`src/rtl/usb_host_xfer_if.sv`:
```
// rtl/usb_host_xfer_if.sv - Command, payload, device request/response and completion bundle for usb_host_xfer
interface usb_host_xfer_if;
  logic        cmd_valid;
  logic        cmd_ready;
  logic [3:0]  cmd_pid;
  logic [6:0]  cmd_addr;
  logic [3:0]  cmd_ep;
  logic [15:0] cmd_len;
  logic        cmd_toggle;
  logic [7:0]  wr_data;
  logic        wr_valid;
  logic        wr_ready;
  logic        host_pkt_valid;
  logic [3:0]  host_pid;
  logic [6:0]  host_addr;
  logic [3:0]  host_ep;
  logic [15:0] host_data_len;
  logic        host_crc_err;
  logic [7:0]  host_data;
  logic        host_data_valid;
  logic        host_tx_valid;
  logic [3:0]  host_tx_pid;
  logic [7:0]  host_tx_data;
  logic [15:0] host_tx_len;
  logic [7:0]  rd_data;
  logic        rd_valid;
  logic        done_valid;
  logic [2:0]  done_status;
  logic [15:0] done_count;

  modport master (
    input  cmd_valid, cmd_pid, cmd_addr, cmd_ep, cmd_len, cmd_toggle,
    input  wr_data, wr_valid,
    input  host_tx_valid, host_tx_pid, host_tx_data, host_tx_len,
    output cmd_ready, wr_ready,
    output host_pkt_valid, host_pid, host_addr, host_ep, host_data_len, host_crc_err,
    output host_data, host_data_valid,
    output rd_data, rd_valid,
    output done_valid, done_status, done_count
  );

  modport slave (
    output cmd_valid, cmd_pid, cmd_addr, cmd_ep, cmd_len, cmd_toggle,
    output wr_data, wr_valid,
    output host_tx_valid, host_tx_pid, host_tx_data, host_tx_len,
    input  cmd_ready, wr_ready,
    input  host_pkt_valid, host_pid, host_addr, host_ep, host_data_len, host_crc_err,
    input  host_data, host_data_valid,
    input  rd_data, rd_valid,
    input  done_valid, done_status, done_count
  );
endinterface

```
`src/rtl/usb_host_xfer.sv`:
```
// rtl/usb_host_xfer.sv - Host-side USB transaction initiator: token, data phase, response and handshake
module usb_host_xfer #(
  parameter int unsigned MAX_LEN = 64,
  parameter int unsigned TIMEOUT = 255
) (
  input logic             clk,
  input logic             rst_n,
  usb_host_xfer_if.master bus
);
  localparam logic [3:0] PID_OUT   = 4'h1;
  localparam logic [3:0] PID_IN    = 4'h9;
  localparam logic [3:0] PID_SETUP = 4'hD;
  localparam logic [3:0] PID_DATA0 = 4'h3;
  localparam logic [3:0] PID_DATA1 = 4'hB;
  localparam logic [3:0] PID_ACK   = 4'h2;
  localparam logic [3:0] PID_NAK   = 4'hA;
  localparam logic [3:0] PID_STALL = 4'hE;

  localparam logic [2:0] ST_ACK     = 3'd0;
  localparam logic [2:0] ST_NAK     = 3'd1;
  localparam logic [2:0] ST_STALL   = 3'd2;
  localparam logic [2:0] ST_TIMEOUT = 3'd3;
  localparam logic [2:0] ST_PROTO   = 3'd4;

  localparam logic [15:0] MAX_LEN_W = 16'(MAX_LEN);
  localparam logic [15:0] TMO_LAST  = 16'(TIMEOUT - 1);

  typedef enum logic [2:0] {IDLE, TOKEN, DHDR, DOUT, WAIT, RXDATA, HSK, DONE} state_e;

  state_e      state_q, state_d;
  logic [3:0]  pid_q, pid_d;
  logic [6:0]  addr_q, addr_d;
  logic [3:0]  ep_q, ep_d;
  logic [15:0] len_q, len_d;
  logic        toggle_q, toggle_d;
  logic [15:0] cnt_q, cnt_d;
  logic [15:0] tmo_q, tmo_d;
  logic [15:0] rxlen_q, rxlen_d;
  logic [2:0]  status_q, status_d;

  logic        cmd_ready_q, cmd_ready_d;
  logic        wr_ready_q, wr_ready_d;
  logic        pkt_valid_q, pkt_valid_d;
  logic [3:0]  hpid_q, hpid_d;
  logic [6:0]  haddr_q, haddr_d;
  logic [3:0]  hep_q, hep_d;
  logic [15:0] hlen_q, hlen_d;
  logic [7:0]  hdata_q, hdata_d;
  logic        hdata_valid_q, hdata_valid_d;
  logic [7:0]  rd_data_q, rd_data_d;
  logic        rd_valid_q, rd_valid_d;
  logic        done_valid_q, done_valid_d;
  logic [2:0]  done_status_q, done_status_d;
  logic [15:0] done_count_q, done_count_d;

  logic cmd_pid_ok, is_in, tx_is_data, tx_is_hsk;
  logic [2:0] hsk_status;

  function automatic logic [15:0] sat_inc(input logic [15:0] v);
    return (v == 16'hFFFF) ? v : v + 16'd1;
  endfunction

  assign cmd_pid_ok = (bus.cmd_pid == PID_OUT) || (bus.cmd_pid == PID_IN) || (bus.cmd_pid == PID_SETUP);
  assign is_in      = (pid_q == PID_IN);
  assign tx_is_data = (bus.host_tx_pid == PID_DATA0) || (bus.host_tx_pid == PID_DATA1);
  assign tx_is_hsk  = (bus.host_tx_pid == PID_ACK) || (bus.host_tx_pid == PID_NAK) ||
                      (bus.host_tx_pid == PID_STALL);
  assign hsk_status = (bus.host_tx_pid == PID_NAK)   ? ST_NAK :
                      (bus.host_tx_pid == PID_STALL) ? ST_STALL : ST_ACK;

  always_comb begin
    state_d       = state_q;
    pid_d         = pid_q;
    addr_d        = addr_q;
    ep_d          = ep_q;
    len_d         = len_q;
    toggle_d      = toggle_q;
    cnt_d         = cnt_q;
    tmo_d         = tmo_q;
    rxlen_d       = rxlen_q;
    status_d      = status_q;
    pkt_valid_d   = 1'b0;
    hpid_d        = 4'h0;
    haddr_d       = 7'h0;
    hep_d         = 4'h0;
    hlen_d        = 16'h0;
    hdata_d       = 8'h0;
    hdata_valid_d = 1'b0;
    rd_data_d     = 8'h0;
    rd_valid_d    = 1'b0;
    done_valid_d  = 1'b0;
    done_status_d = 3'd0;
    done_count_d  = 16'h0;

    case (state_q)
      IDLE: begin
        if (bus.cmd_valid && cmd_ready_q) begin
          pid_d    = bus.cmd_pid;
          addr_d   = bus.cmd_addr;
          ep_d     = bus.cmd_ep;
          len_d    = bus.cmd_len;
          toggle_d = bus.cmd_toggle;
          cnt_d    = 16'h0;
          tmo_d    = 16'h0;
          rxlen_d  = 16'h0;
          status_d = ST_ACK;
          if (!cmd_pid_ok || (bus.cmd_len > MAX_LEN_W)) begin
            status_d = ST_PROTO;
            state_d  = DONE;
          end else begin
            state_d = TOKEN;
          end
        end
      end
      TOKEN: begin
        pkt_valid_d = 1'b1;
        hpid_d      = pid_q;
        haddr_d     = addr_q;
        hep_d       = ep_q;
        hlen_d      = len_q;
        // The entry cycle of WAIT counts as the first silent cycle.
        tmo_d       = 16'd1;
        state_d     = is_in ? WAIT : DHDR;
      end
      DHDR: begin
        pkt_valid_d = 1'b1;
        hpid_d      = (pid_q == PID_OUT && toggle_q) ? PID_DATA1 : PID_DATA0;
        hlen_d      = len_q;
        tmo_d       = 16'd1;
        state_d     = (len_q == 16'h0) ? WAIT : DOUT;
      end
      DOUT: begin
        if (bus.wr_valid && wr_ready_q) begin
          hdata_d       = bus.wr_data;
          hdata_valid_d = 1'b1;
          cnt_d         = sat_inc(cnt_q);
          if (cnt_d == len_q) begin
            tmo_d   = 16'd1;
            state_d = WAIT;
          end
        end
      end
      WAIT: begin
        tmo_d = sat_inc(tmo_q);
        if (bus.host_tx_valid) begin
          if (tx_is_hsk) begin
            status_d = hsk_status;
            state_d  = DONE;
          end else if (tx_is_data && is_in) begin
            rxlen_d = bus.host_tx_len;
            if (bus.host_tx_len > len_q) begin
              status_d = ST_PROTO;
              state_d  = DONE;
            end else if (bus.host_tx_len == 16'h0) begin
              state_d = HSK;
            end else begin
              rd_data_d  = bus.host_tx_data;
              rd_valid_d = 1'b1;
              cnt_d      = sat_inc(cnt_q);
              tmo_d      = 16'd1;
              state_d    = (cnt_d == bus.host_tx_len) ? HSK : RXDATA;
            end
          end else begin
            status_d = ST_PROTO;
            state_d  = DONE;
          end
        end else if (tmo_q >= TMO_LAST) begin
          status_d = ST_TIMEOUT;
          state_d  = DONE;
        end
      end
      RXDATA: begin
        tmo_d = sat_inc(tmo_q);
        if (bus.host_tx_valid) begin
          if (tx_is_data) begin
            rd_data_d  = bus.host_tx_data;
            rd_valid_d = 1'b1;
            cnt_d      = sat_inc(cnt_q);
            tmo_d      = 16'd1;
            if (cnt_d == rxlen_q) state_d = HSK;
          end else begin
            status_d = ST_PROTO;
            state_d  = DONE;
          end
        end else if (tmo_q >= TMO_LAST) begin
          status_d = ST_TIMEOUT;
          state_d  = DONE;
        end
      end
      HSK: begin
        pkt_valid_d = 1'b1;
        hpid_d      = PID_ACK;
        status_d    = ST_ACK;
        state_d     = DONE;
      end
      DONE: begin
        done_valid_d  = 1'b1;
        done_status_d = status_q;
        done_count_d  = cnt_q;
        state_d       = IDLE;
      end
      default: state_d = IDLE;
    endcase

    // Ready only rises after a full IDLE cycle, which spaces back-to-back commands.
    cmd_ready_d = (state_q == IDLE) && (state_d == IDLE);
    wr_ready_d  = (state_d == DOUT) && (cnt_d < len_q);
  end

  always_ff @(posedge clk or negedge rst_n) begin
    if (!rst_n) begin
      state_q       <= IDLE;
      pid_q         <= 4'h0;
      addr_q        <= 7'h0;
      ep_q          <= 4'h0;
      len_q         <= 16'h0;
      toggle_q      <= 1'b0;
      cnt_q         <= 16'h0;
      tmo_q         <= 16'h0;
      rxlen_q       <= 16'h0;
      status_q      <= 3'd0;
      cmd_ready_q   <= 1'b0;
      wr_ready_q    <= 1'b0;
      pkt_valid_q   <= 1'b0;
      hpid_q        <= 4'h0;
      haddr_q       <= 7'h0;
      hep_q         <= 4'h0;
      hlen_q        <= 16'h0;
      hdata_q       <= 8'h0;
      hdata_valid_q <= 1'b0;
      rd_data_q     <= 8'h0;
      rd_valid_q    <= 1'b0;
      done_valid_q  <= 1'b0;
      done_status_q <= 3'd0;
      done_count_q  <= 16'h0;
    end else begin
      state_q       <= state_d;
      pid_q         <= pid_d;
      addr_q        <= addr_d;
      ep_q          <= ep_d;
      len_q         <= len_d;
      toggle_q      <= toggle_d;
      cnt_q         <= cnt_d;
      tmo_q         <= tmo_d;
      rxlen_q       <= rxlen_d;
      status_q      <= status_d;
      cmd_ready_q   <= cmd_ready_d;
      wr_ready_q    <= wr_ready_d;
      pkt_valid_q   <= pkt_valid_d;
      hpid_q        <= hpid_d;
      haddr_q       <= haddr_d;
      hep_q         <= hep_d;
      hlen_q        <= hlen_d;
      hdata_q       <= hdata_d;
      hdata_valid_q <= hdata_valid_d;
      rd_data_q     <= rd_data_d;
      rd_valid_q    <= rd_valid_d;
      done_valid_q  <= done_valid_d;
      done_status_q <= done_status_d;
      done_count_q  <= done_count_d;
    end
  end

  assign bus.cmd_ready       = cmd_ready_q;
  assign bus.wr_ready        = wr_ready_q;
  assign bus.host_pkt_valid  = pkt_valid_q;
  assign bus.host_pid        = hpid_q;
  assign bus.host_addr       = haddr_q;
  assign bus.host_ep         = hep_q;
  assign bus.host_data_len   = hlen_q;
  assign bus.host_crc_err    = 1'b0;
  assign bus.host_data       = hdata_q;
  assign bus.host_data_valid = hdata_valid_q;
  assign bus.rd_data         = rd_data_q;
  assign bus.rd_valid        = rd_valid_q;
  assign bus.done_valid      = done_valid_q;
  assign bus.done_status     = done_status_q;
  assign bus.done_count      = done_count_q;
endmodule
```
`src/flat_wrapper.sv`:
```
// flat-port wrapper written by rule: the top's interface ports become plain ports
module usb_host_xfer_flat 
#(
  parameter int unsigned MAX_LEN = 64,
  parameter int unsigned TIMEOUT = 255
)
  (clk, rst_n, bus_cmd_valid, bus_cmd_pid, bus_cmd_addr, bus_cmd_ep, bus_cmd_len, bus_cmd_toggle, bus_wr_data, bus_wr_valid, bus_host_tx_valid, bus_host_tx_pid, bus_host_tx_data, bus_host_tx_len, bus_cmd_ready, bus_wr_ready, bus_host_pkt_valid, bus_host_pid, bus_host_addr, bus_host_ep, bus_host_data_len, bus_host_crc_err, bus_host_data, bus_host_data_valid, bus_rd_data, bus_rd_valid, bus_done_valid, bus_done_status, bus_done_count);
  usb_host_xfer_if bus_i ();
  input logic clk;
  input logic rst_n;
  input wire logic [$bits(bus_i.cmd_valid)-1:0] bus_cmd_valid;
  input wire logic [$bits(bus_i.cmd_pid)-1:0] bus_cmd_pid;
  input wire logic [$bits(bus_i.cmd_addr)-1:0] bus_cmd_addr;
  input wire logic [$bits(bus_i.cmd_ep)-1:0] bus_cmd_ep;
  input wire logic [$bits(bus_i.cmd_len)-1:0] bus_cmd_len;
  input wire logic [$bits(bus_i.cmd_toggle)-1:0] bus_cmd_toggle;
  input wire logic [$bits(bus_i.wr_data)-1:0] bus_wr_data;
  input wire logic [$bits(bus_i.wr_valid)-1:0] bus_wr_valid;
  input wire logic [$bits(bus_i.host_tx_valid)-1:0] bus_host_tx_valid;
  input wire logic [$bits(bus_i.host_tx_pid)-1:0] bus_host_tx_pid;
  input wire logic [$bits(bus_i.host_tx_data)-1:0] bus_host_tx_data;
  input wire logic [$bits(bus_i.host_tx_len)-1:0] bus_host_tx_len;
  output wire logic [$bits(bus_i.cmd_ready)-1:0] bus_cmd_ready;
  output wire logic [$bits(bus_i.wr_ready)-1:0] bus_wr_ready;
  output wire logic [$bits(bus_i.host_pkt_valid)-1:0] bus_host_pkt_valid;
  output wire logic [$bits(bus_i.host_pid)-1:0] bus_host_pid;
  output wire logic [$bits(bus_i.host_addr)-1:0] bus_host_addr;
  output wire logic [$bits(bus_i.host_ep)-1:0] bus_host_ep;
  output wire logic [$bits(bus_i.host_data_len)-1:0] bus_host_data_len;
  output wire logic [$bits(bus_i.host_crc_err)-1:0] bus_host_crc_err;
  output wire logic [$bits(bus_i.host_data)-1:0] bus_host_data;
  output wire logic [$bits(bus_i.host_data_valid)-1:0] bus_host_data_valid;
  output wire logic [$bits(bus_i.rd_data)-1:0] bus_rd_data;
  output wire logic [$bits(bus_i.rd_valid)-1:0] bus_rd_valid;
  output wire logic [$bits(bus_i.done_valid)-1:0] bus_done_valid;
  output wire logic [$bits(bus_i.done_status)-1:0] bus_done_status;
  output wire logic [$bits(bus_i.done_count)-1:0] bus_done_count;
  assign bus_i.cmd_valid = bus_cmd_valid;
  assign bus_i.cmd_pid = bus_cmd_pid;
  assign bus_i.cmd_addr = bus_cmd_addr;
  assign bus_i.cmd_ep = bus_cmd_ep;
  assign bus_i.cmd_len = bus_cmd_len;
  assign bus_i.cmd_toggle = bus_cmd_toggle;
  assign bus_i.wr_data = bus_wr_data;
  assign bus_i.wr_valid = bus_wr_valid;
  assign bus_i.host_tx_valid = bus_host_tx_valid;
  assign bus_i.host_tx_pid = bus_host_tx_pid;
  assign bus_i.host_tx_data = bus_host_tx_data;
  assign bus_i.host_tx_len = bus_host_tx_len;
  assign bus_cmd_ready = bus_i.cmd_ready;
  assign bus_wr_ready = bus_i.wr_ready;
  assign bus_host_pkt_valid = bus_i.host_pkt_valid;
  assign bus_host_pid = bus_i.host_pid;
  assign bus_host_addr = bus_i.host_addr;
  assign bus_host_ep = bus_i.host_ep;
  assign bus_host_data_len = bus_i.host_data_len;
  assign bus_host_crc_err = bus_i.host_crc_err;
  assign bus_host_data = bus_i.host_data;
  assign bus_host_data_valid = bus_i.host_data_valid;
  assign bus_rd_data = bus_i.rd_data;
  assign bus_rd_valid = bus_i.rd_valid;
  assign bus_done_valid = bus_i.done_valid;
  assign bus_done_status = bus_i.done_status;
  assign bus_done_count = bus_i.done_count;
  usb_host_xfer #(.MAX_LEN(MAX_LEN), .TIMEOUT(TIMEOUT)) u_core (.clk(clk), .rst_n(rst_n), .bus(bus_i));
endmodule
```
`config.mk`:
```
export PLATFORM = asap7
export DESIGN_NAME = usb_host_xfer_flat
export DESIGN_NICKNAME = d
export VERILOG_FILES = /design/src/rtl/usb_host_xfer_if.sv /design/src/rtl/usb_host_xfer.sv /design/src/flat_wrapper.sv
export SDC_FILE = /design/constraint.sdc
export NUM_CORES = 1
export LEC_CHECK = 0
export BUFFER_PORTS_ARGS = -buffer_cell BUFx4_ASAP7_75t_R
export CORE_ASPECT_RATIO = 1.2
export CORE_MARGIN = 1
export CORE_UTILIZATION = 51
export CORNER = TC
export DETAILED_ROUTE_END_ITERATION = 16
export PLACE_DENSITY = 0.71
export SLEW_MARGIN = 5
export SYNTH_ARGS = -nofsm -noshare
export SYNTH_HDL_FRONTEND = slang
export SYNTH_SLANG_ARGS = --single-unit
```
`constraint.sdc`:
```
# times in ps, capacitances in fF
create_clock -name clk -period 660 [get_ports clk]
set_clock_uncertainty 5 [all_clocks]
set_input_delay 33 -clock clk [delete_from_list [all_inputs] [get_ports clk]]
set_output_delay 33 -clock clk [all_outputs]
set_load 2 [all_outputs]
```
==> metrics.md <==
| Metric | Value |
|---|---|
| Outcome | `complete, no violations` |
| Cell variety after synth | `48` |
| Seq/Total Area, Yosys | `0.418` |
| Reg-to-reg setup timing slack | `31 ps` |
| CTS H-tree lvls | `4` |
| Final ANT Viol Nets | `0` |
| Final HPWL DP | `2630 µm` |
| Final WS setup | `30.8 ps` |
| Reg-to-Reg End | `u_core.tmo_q[6]` |
| CTS buffer count | `17` |
| Worst Path Required | `721 ps` |
| Post-synthesis async set-or-reset flop share | `1.00` |
| Starting Density | `0.520` |
| Max_cap viols | `0` |
| Clock Latency Late Sink | `87 ps` |
| Gpl congestion | `0.653` |
| Clk sinks | `158` |
| Fillers | `1405` |
| GRT Util Overall | `0.124` |
| Placed cell count | `1417` |
| Yosys warns | `1` |
| Drt total wl | `3590 µm` |
| Overall power | `0.000703 W` |
| DR pass1 iterations | `4` |
| Hold Vio Cnt, Final | `0` |
| DR vias/cell | `7.05` |
| Syn avg cell area | `0.139 µm²` |
| CP Launch Type | `register` |
| Worst Hold Class | `input pin to register` |
| Mapped Area | `143 µm²` |
| Main synth FF type | `DFFASRHQNx1` |
| Fmax | `1590 MHz` |
| Via count | `11300` |
| Buffers on Ports | `144` |
| Largest net degree at the start of global routing | `71` |
| Share of cells above drive strength 1 | `0.396` |
| Total core area | `275 µm²` |
| Drt wl/cell | `2.24 µm` |
| Die area | `352 µm²` |
| Hold path endpoint | `u_core.status_q[0]` |
| Final Non-Filler Cells | `1601` |
| Tightest Pin Transition | `254 ps` |
| Total power divided by cell area | `3860 mW/mm²` |
| Clock transition at the registers of the reported paths | `17 ps` |
| Post-synthesis register bit count | `158` |
| Cells after Synth | `1027` |
| Net count reported at finish | `1527` |
| Peak VDD IR | `2.15 mV` |
| Max-slew headroom | `0.206` |
| Place WS | `41.0 ps` |
| Reg2Reg Launch Point | `u_core.cnt_q[8]` |
| Critical Path Sink Type | `register` |
| CP Max Fanout | `18` |
| Min cycle time layout | `629 ps` |
| First-pass GRT wire length | `5490 µm` |
| Rows | `67` |
| Layout area overhead | `27.1%` |
| Final setup violation count | `0` |
| Reg area | `59.9 µm²` |
| Clock tree buffer depth | `2` |
| CTS tree | `done` |
| GR Overflow Total | `0` |
| Initial detailed-routing violation count | `267` |
| Setup Total Neg Slack | `0 ps` |
| Antenna cells | `0` |
| Post-CTS resize count | `0` |
| Multi-input gate area | `71.7 µm²` |
| DR DRC count | `0` |
| Number of global-route vias before repair | `10400` |
| Final Max Tran Viols | `0` |
| Leakage | `153 nW` |
| Root Driver | `BUFx4` |
| Die span in y | `20.4 µm` |
| Worst Path Arrival | `690 ps` |
| Commonest cells after routing, fill and taps aside | `DFFASRHQNx1, TIEHIx1, BUFx2, BUFx4, INVx1` |
| Fin crit share | `0.953` |
| RSZ-0062 raised after global routing | `false` |
| Chip Width | `17.3 µm` |
| Cells on worst reg2reg path | `11` |
| Crit Path Class | `register to register` |
| Worst hold stages | `4` |
| Worst hold start | `bus_host_tx_pid[0]` |
| I/O pin total | `146` |
## how the worst max path moves through the flow
stage | from | cells past startpoint | slack, ps | end
after floorplan | u_core.cnt_q[2] | 15 | 96 | u_core.tmo_q[6]
after global placement | u_core.cnt_q[8] | 11 | 46 | u_core.tmo_q[11]
after detailed placement | u_core.cnt_q[8] | 11 | 41 | u_core.tmo_q[6]
after CTS | u_core.cnt_q[10] | 11 | 31 | u_core.tmo_q[6]
after global routing | u_core.cnt_q[10] | 11 | 16 | u_core.tmo_q[6]
final | u_core.cnt_q[8] | 11 | 31 | u_core.tmo_q[6]
## layer usage
metal | GRT usage | vias to the layer above | routed length [µm]
M7 | 0 | - | 0
M6 | 0 | 0 | 0
M5 | 0.0364 | 0 | 156
M4 | 0.0264 | 141 | 364
M3 | 0.270 | 803 | 1880
M2 | 0.269 | 6215 | 1190
M1 | - | 4135 | -
## through the flow
step | hold WS [ps] | utilization | cell area [µm²]
2_1_floorplan | 6.84 | - | 150
3_3_place_gp | 47.5 | 0.600 | 165
3_5_place_dp | 47.4 | 0.600 | 165
4_1_cts | 0.0553 | 0.660 | 182
5_1_grt | -0.0909 | 0.661 | 182
6_report | 3.64 | 0.661 | 182
## repair_timing
| item | 4_1_cts | 5_1_grt |
|---|---|---|
| hold buffers | 148 | 4 |
| hold endpoints to repair | 104 | 4 |
| setup buffers | 0 | 0 |
## layout make-up
class / count / share of cell area
tap: 134 / 0.0215
timing repair buffer: 321 / 0.154
clock inverter: 12 / 0.0104
sequential: 158 / 0.329
multi-input combinational: 659 / 0.394
inverter: 138 / 0.0332
clock buffer: 20 / 0.0204
tie: 159 / 0.0382
## kinds of logic after synthesis
kind of cell	Yosys count	share of synthesized area
simple gates	365	0.238
compound gates	222	0.182
buf+inv	208	0.0810
flops	158	0.418
xor+xnor	67	0.0753
fa+ha+maj	5	0.00458
other cells	2	0.000611
## state kept, by name (all words and copies together) (netlist names), 4 cells and up
| name | count |
|---|---|
| u_core.bus.done_count | 16 |
| u_core.bus.host_data_len | 16 |
| u_core.cnt_q | 16 |
| u_core.len_q | 16 |
| u_core.rxlen_q | 16 |
| u_core.tmo_q | 16 |
| u_core.bus.host_data | 8 |
| u_core.bus.rd_data | 8 |
| u_core.addr_q | 7 |
| u_core.bus.host_addr | 7 |
| u_core.bus.host_ep | 4 |
| u_core.bus.host_pid | 4 |
| u_core.ep_q | 4 |
| u_core.pid_q | 4 |
## worst max-delay path, stage by stage, from the launching register on
cell and delay [ps]:
DFFASRHQNx1 82, OR4x1 56, OR4x1 77, OA21x2 57
XNOR2x1 36, XOR2x2 39, AND5x1 40, AND4x2 41
OAI21x1 47, OR5x1 64, XOR2x2 37, AND2x2 19
## power by group
| group | switching (W) | internal, W |
|---|---|---|
| clock | 0.000122 | 0.000127 |
| combinational | 0.000104 | 0.000111 |
| sequential | 0.0000231 | 0.000216 |
## cell usage after synthesis, types with 10 or more instances
master       number  area (µm²)
XOR2x2           27        4.33
OR5x1            10        1.17
BUFx2            64        4.67
OAI21x1          21        2.45
OA211x2          10        1.17
AO221x1          11        1.60
DFFASRHQNx1     158        59.9
AOI21x1          16        1.87
OR4x1            30        3.06
NOR2x1           85        7.44
NAND2x1          37        3.24
OR3x1            33        2.89
OA21x2           35        3.57
AND2x2           63        5.51
AO21x1           78        6.82
XNOR2x2          37        5.93
OR2x2            27        2.36
AND4x1           14        1.43
INVx1           138        6.04
AND3x1           40        3.50
No activity file was read; power rests on OpenSTA's default activity.
